## config.mk

```make
export PLATFORM = ihp-sg13g2
export DESIGN_NAME = updown_counter_ext
export DESIGN_NICKNAME = d
export VERILOG_FILES = /design/src/rtl/counter_pkg.sv /design/src/rtl/tick_prescaler.sv /design/src/rtl/updown_counter_ext.sv
export SDC_FILE = /design/constraint.sdc
export NUM_CORES = 1
export LEC_CHECK = 0
export ABC_AREA = 1
export BUFFER_PORTS_ARGS = -buffer_cell sg13g2_buf_2
export CORE_MARGIN = 22
export CORE_UTILIZATION = 48
export DETAILED_ROUTE_END_ITERATION = 16
export HOLD_SLACK_MARGIN = 0.06
export PLACE_DENSITY = 0.68
export SLEW_MARGIN = 40
export SYNTH_ARGS = -nofsm -noshare
export SYNTH_HDL_FRONTEND = slang
export SYNTH_SLANG_ARGS = --single-unit
```

## constraint.sdc

```tcl
create_clock -name clk -period 8 [get_ports clk]
set_input_delay 1.6 -clock clk [delete_from_list [all_inputs] [get_ports clk]]
set_output_delay 1.6 -clock clk [all_outputs]
set_load 0.01 [all_outputs]
```

## src/rtl/counter_pkg.sv

```systemverilog
// counter_pkg: shared encodings for the extended up/down counter
package counter_pkg;
  localparam logic MODE_WRAP = 1'b0;
  localparam logic MODE_SAT = 1'b1;
  localparam logic DIR_UP = 1'b1;
  localparam logic DIR_DOWN = 1'b0;
endpackage

```

## src/rtl/tick_prescaler.sv

```systemverilog
// tick_prescaler: emits a count tick every presc+1 enabled cycles
module tick_prescaler #(
  parameter int PRESC_W = 8
) (
  input  logic               clk,
  input  logic               resetn,
  input  logic               en,
  input  logic               clr,
  input  logic [PRESC_W-1:0] presc,
  output logic               tick
);
  logic [PRESC_W-1:0] cnt;
  // >= so that lowering presc below the running count still fires and restarts
  assign tick = en && cnt >= presc;
  always_ff @(posedge clk or negedge resetn)
    if (!resetn) cnt <= '0;
    else if (clr) cnt <= '0;
    else if (en) cnt <= tick ? '0 : cnt + PRESC_W'(1);
endmodule

```

## src/rtl/updown_counter_ext.sv

```systemverilog
// updown_counter_ext: prescaled up/down counter with limit, wrap/saturate, tc pulse and sticky flags
module updown_counter_ext
  import counter_pkg::*;
#(
  parameter int WIDTH = 8,
  parameter int STEP_W = 4,
  parameter int PRESC_W = 8
) (
  input  logic               clk,
  input  logic               resetn,
  input  logic               en,
  input  logic               dir,
  input  logic               mode,
  input  logic [STEP_W-1:0]  step,
  input  logic [WIDTH-1:0]   lim,
  input  logic [PRESC_W-1:0] presc,
  input  logic               load,
  input  logic [WIDTH-1:0]   load_val,
  input  logic               clr_flags,
  output logic [WIDTH-1:0]   c_out,
  output logic               tc,
  output logic               ovf,
  output logic               unf
);
  localparam int W1 = WIDTH + 1;
  localparam int MW = STEP_W > W1 ? STEP_W : W1;
  logic tick, over, under, above, ev;
  logic [MW-1:0] step_m, lim_m;
  logic [W1-1:0] steff, c_x, lim_x, sum, up_nxt, dn_nxt;
  logic [WIDTH-1:0] c_nxt, ld_val;
  tick_prescaler #(.PRESC_W(PRESC_W)) u_presc (
    .clk(clk), .resetn(resetn), .en(en), .clr(load), .presc(presc), .tick(tick)
  );
  // all arithmetic is one bit wider than the counter so c_out+lim+1 never truncates
  always_comb begin
    step_m = MW'(step);
    lim_m = MW'(lim);
    steff = W1'(step_m > lim_m ? lim_m : step_m);
    c_x = {1'b0, c_out};
    lim_x = {1'b0, lim};
    sum = c_x + steff;
    over = sum > lim_x;
    under = c_x < steff;
    above = c_out > lim;
    up_nxt = over ? (mode == MODE_SAT ? lim_x : sum - lim_x - W1'(1)) : sum;
    dn_nxt = under ? (mode == MODE_SAT ? '0 : c_x + lim_x + W1'(1) - steff) : c_x - steff;
    ev = tick && !above && (dir == DIR_UP ? over : under);
    c_nxt = above ? lim : (dir == DIR_UP ? up_nxt[WIDTH-1:0] : dn_nxt[WIDTH-1:0]);
    ld_val = load_val > lim ? lim : load_val;
  end
  always_ff @(posedge clk or negedge resetn)
    if (!resetn) begin
      c_out <= '0;
      tc <= 1'b0;
      ovf <= 1'b0;
      unf <= 1'b0;
    end else if (load) begin
      c_out <= ld_val;
      tc <= 1'b0;
    end else begin
      tc <= ev;
      if (tick) c_out <= c_nxt;
      if (en) begin
        ovf <= (ovf & ~clr_flags) | (ev & (dir == DIR_UP));
        unf <= (unf & ~clr_flags) | (ev & (dir == DIR_DOWN));
      end
    end
endmodule

```

# Word-level counts from Yosys, hierarchy flattened
# Index checks and enable logic that the tools add are counted.
[totals]
register_bits = 19
in_bits = 35
wordCells = 50
[classes]
addsub = 8
order_cmp = 6
mux = 15
n_bitwise = 9
reduce_logical = 7
[op_table]
columns = ["operator", "count"]
rows = [
  ["two-way mux 8 bit", 13],
  ["subtractor 8 bit", 3],
  ["adder 8 x 1 -> 8 bit, second input constant", 2],
  ["greater-than comparator 8 bit", 2],
  ["adder 8 x 8 -> 9 bit", 1],
  ["greater-than comparator 9 x 8 -> 1 bit", 1],
  ["adder 8 bit", 1],
  [">= comparator 8 bit", 1],
  ["greater-than comparator 4 x 8 -> 1 bit", 1],
  ["< comparator 8 bit", 1],
  ["subtractor 8 x 1 -> 8 bit, second input constant", 1],
  ["AND 1 bit", 4],
  ["nonzero test 2 bit", 2],
  ["logical AND 1 bit", 3],
  ["inverter 1 bit", 3],
  ["two-way mux 1 bit", 2],
  ["bitwise OR 1 bit", 2],
  ["AND reduction 2 bit", 1],
  ["logical NOT 1 bit", 1],
]

# Depth between registers and ports, before layout
[depth]
word_depth = 11
mapped_depth = 35
depth_no_buf = 32

# By module
# Synthesis repeated with hierarchy kept, for this count alone.
[hier_totals]
cells_unflattened = 516
area_unflattened_um2 = 5462.7
[modules_own_cells]
columns = ["module", "instances", "cells_each", "area_per_inst_um2", "seq_area_each_um2"]
rows = [
  ["updown_counter_ext", 1, 441, 4510.3, 538.9],
  ["tick_prescaler", 1, 75, 952.4, 391.9],
]

# Worst setup path after synthesis
# OpenSTA, ideal clock, no wires.
[synth_path]
path_type = "input -> register"
start = "input lim[5]"
end = "register c_out[7]"
arrival_ns = 3.693
required_ns = 7.880
path_slack_ns = 4.187
path_stages = 26
n_path_buf = 4
path_cell_list = "buf_16 -> inv_4 -> nand2_2 -> nor3_2 -> nand2_2 -> buf_4 -> o21ai_1 -> xnor2_1 -> nand2_2 -> nand2_2 -> nand2_2 -> nand2_2 -> nand4_1 -> xnor2_1 -> nand2_1 -> nor2b_2 -> nand3b_1 -> buf_4 -> nand2_2 -> buf_8 -> inv_4 -> nand3_1 -> nand2_1 -> nand3_1 -> nand2_1 -> nand2_1"
[synth_between]
elab_chain_len = 11
[synth_rtl]
columns = ["item", "line", "text"]
rows = [
  ["start: declaration", "updown_counter_ext.sv:15", "input logic [WIDTH-1:0] lim,"],
  ["greater-than comparator 4 x 8 -> 1 bit", "updown_counter_ext.sv:38", "steff = W1'(step_m > lim_m ? lim_m : step_m);"],
  ["two-way mux 8 bit", "updown_counter_ext.sv:38", ""],
  ["adder 8 x 8 -> 9 bit", "updown_counter_ext.sv:41", "sum = c_x + steff;"],
  ["subtractor 8 bit", "updown_counter_ext.sv:45", "up_nxt = over ? (mode == MODE_SAT ? lim_x : sum - lim_x - W1'(1)) : sum;"],
  ["subtractor 8 x 1 -> 8 bit", "updown_counter_ext.sv:45", ""],
  ["two-way mux 8 bit (2 in series)", "updown_counter_ext.sv:45", ""],
  ["two-way mux 8 bit (2 in series)", "updown_counter_ext.sv:48", "c_nxt = above ? lim : (dir == DIR_UP ? up_nxt[WIDTH-1:0] : dn_nxt[WIDTH-1:0]);"],
  ["two-way mux 8 bit", "updown_counter_ext.sv:62", "if (tick) c_out <= c_nxt;"],
  ["two-way mux 8 bit *", "updown_counter_ext.sv:57", "end else if (load) begin"],
  ["end signal: assignment", "updown_counter_ext.sv:58", "c_out <= ld_val;"],
  ["end signal: assignment", "updown_counter_ext.sv:62", ""],
  ["end: declaration", "updown_counter_ext.sv:20", "output logic [WIDTH-1:0] c_out,"],
]
# Mark *: on every way between the ends. The rest lies on a longest branch, timed or not. The select of a mux whose other input is x is not followed.
# A chain may end at the register's enable or synchronous reset.

# Worst setup path after layout
[layout_path]
start = "input lim[3]"
end = "register c_out[6]"
# Same word-level chain as after synthesis.

==> summary.txt <==
Clock network
  • Clock root cell: buf_4
  • Worst-path clk slew: 40 ps
  • Post-CTS sizing: 0
  • Worst-Skew Late Latency: 190 ps
  • TritonCTS buffer count: 5
  • H-tree depth: 2
  • Largest buffer count on any clock path: 2
  • Setup bufs post-CTS: 0
  • CTS tree: done
  • Clk sinks: 19
  • Cts-stage hold buffer count: 0

Worst setup path
  • Worst Path Arrival: 4340 ps
  • Max FO, Critical Path: 8
  • CP Data Required Time: 8070 ps
  • Crit Path Class: in2reg
  • Beginning of the worst register-to-register path: c_out[0]
  • R2R depth: 19
  • Worst R2R Setup Slack: 5510 ps
  • CP endpoint kind: flop
  • Worst R2R End: c_out[6]
  • Worst Setup Start Kind: input pin

Finish
  • # diodes: 0
  • Area growth, synth to finish: 5.65%
  • Fin area: 5630 µm²
  • Proportion of layout cells with a drive suffix above 1: 0.163
  • Nets: 595
  • Post-Route Utilization: 0.525

Logic synthesis
  • Xor/xnor share of the synthesized area: 0.0818
  • Mapped Area: 5330 µm²
  • Sequential share of the synthesized area: 0.175
  • Top post-synthesis cells by count: nand2_1, inv_1, nor2_1, a21oi_1
  • Share of the synthesized area in the top cell type: 0.175
  • Syn avg cell area: 10.4 µm²
  • Yosys warning total: 1
  • Count leader, synth: nand2_1
  • Primary FF master, synth: dfrbpq_1
  • Simple-Gate Fraction of Synth Area: 0.409
  • Synthesized net count: 548
  • Compound-Gate Fraction of Synth Area: 0.193
  • Multiplexer share of the synthesized area: 0
  • Flops & latches, synth: 19
  • Yosys cell types: 33
  • Synth area leader: dfrbpq_1
  • Main combinational cell family by area after synthesis: simple AND/OR/NAND/NOR gates
  • Top post-synthesis cells by area: dfrbpq_1, nand2_1, nor2_1, a21oi_1, inv_1
  • Mapped Cells: 513

Floorplanning
  • Io pins: 46
  • FP Rows: 27
  • Die Area: 22,300 µm²
  • Die width: 149 µm
  • Starting Density: 0.497
  • Core box area: 10,700 µm²
  • Die height: 149 µm
  • TAP cells: 0

Global routing
  • Grt ovf: 0
  • Largest net degree at the start of global routing: 9
  • Antenna violations before repair: 0
  • First-pass GRT wire length: 19,200 µm
  • Total track usage: 0.0746
  • Vias in the first global route: 3,250

Drt
  • Via count: 3,269
  • DR iter-0 viols: 176
  • Routed Antenna Nets: 0
  • WL per Instance: 21.2 µm
  • Final wirelength: 11,900 µm
  • Avg Vias per Cell: 5.85
  • TritonRoute pass-1 iters: 4
  • Detailed-route DRC error count: 0

Timing
  • Setup violators final: 0
  • Tmin final: 4270 ps
  • Max-fanout violation count: 0
  • Tightest Pin Transition: 307 ps
  • Unrepaired setup endpoints after global routing: no
  • Max Slew Vio Count: 0
  • Max Clk Rate: 234 MHz
  • Total Neg Setup Slack: 0 ps
  • Max_slew headroom: 0.878
  • Hold violation count in the final report: 0
  • Worst setup margin: 3730 ps
  • Final period utilization: 0.534
  • Clk_skew: 3.40 ps

Power
  • Leak: 329 nW
  • Cell Pwr Density: 79.1 nW/µm²
  • Total power: 0.445 mW
  • Worst vdd ir: 0.000965 V

Place
  • Dpl ws: 3580 ps
  • Hpwl dp: 10,100 µm
  • DP Area: 5550 µm²
  • RePlAce Congestion: 0.513
  • Input/output buffers: 45

Hold path
  • Hold EP: unf
  • Hold crit path type: reg2reg
  • Hold Crit Start: unf
  • WHS Path Cells: 2

Run status
  • Status: complete, no violations

Flow run
  • Number of max-cap violations: 0
[per-layer routing]
metal,routed length (µm),up-vias,track usage
Metal1,-,1746,-
Metal2,6150,1439,0.184
Metal3,5340,82,0.122
Metal4,351,2,0
Metal5,24,-,0
[worst max-delay path, stage by stage]
cell,delay [ps]
buf_2,120
inv_8,30
buf_1,160
a21oi_1,120
nand2_2,70
nand2_2,90
o21ai_1,190
xnor2_1,250
nand2_2,110
nand2_2,40
nand2_2,50
nand2_2,60
nand4_1,190
xnor2_1,190
nand2_1,70
nor2b_2,130
nand3b_1,210
nand2_2,140
buf_1,180
inv_4,60
nand2_2,30
nand3_1,80
nand2_1,50
nand2_1,60
a21oi_1,70
[report_power, final]
part | internal [mW] | switching [mW] | total, mW
logic | 0.0939 | 0.151 | 0.245
registers | 0.143 | 0.0112 | 0.155
clock network | 0.0233 | 0.0220 | 0.0456
[placed cells by master (no fill, tap or decap), types with 15 or more instances in the layout]
master    instances
a22oi_1          15
nand2_1         111
nand3_1          35
xnor2_1          20
inv_1            60
dfrbpq_1         19
nor2_1           59
o21ai_1          35
buf_2            45
buf_1            19
nand2_2          19
a21oi_1          47
[worst max path at each step]
stage	startpoint	end	slack, ps
after detailed placement	lim[3]	c_out[4]	3580
after CTS	lim[3]	c_out[4]	3760
after floorplan	lim[5]	c_out[7]	4190
after global placement	lim[3]	c_out[4]	3720
final	lim[3]	c_out[6]	3730
after global routing	lim[3]	c_out[6]	3410
[area by class of cell]
type | instances | area [µm²]
Fill cell | 702 | 5100
Sequential cell | 19 | 931
Multi-Input combinational cell | 401 | 3640
Inverter | 69 | 430
Clock buffer | 5 | 72.6
Clock inverter | 1 | 5.44
Timing Repair Buffer | 64 | 546
[kinds of logic (layout without fill, tap and decap cells)]
logic type,count (synthesis),in the layout
DFF,19,19
xor gates and xnor gates,30,30
buffers and inverters,93,139
AOI/OAI and AO/OA,106,106
and+or+nand+nor,265,265
[sequential cells by signal (all words and copies together), names as in the netlist]
signal       count
unf              1
ovf              1
u_presc.cnt      8
c_out            8
tc               1
[stage by stage]
stage          hold slack (ps)  instances
2_1_floorplan              273        513
3_3_place_gp               287        553
3_5_place_dp               293        553
4_1_cts                    304        559
5_1_grt                    324        559
6_report                   305        559
Note: power is estimated with default switching activity, not from simulation.
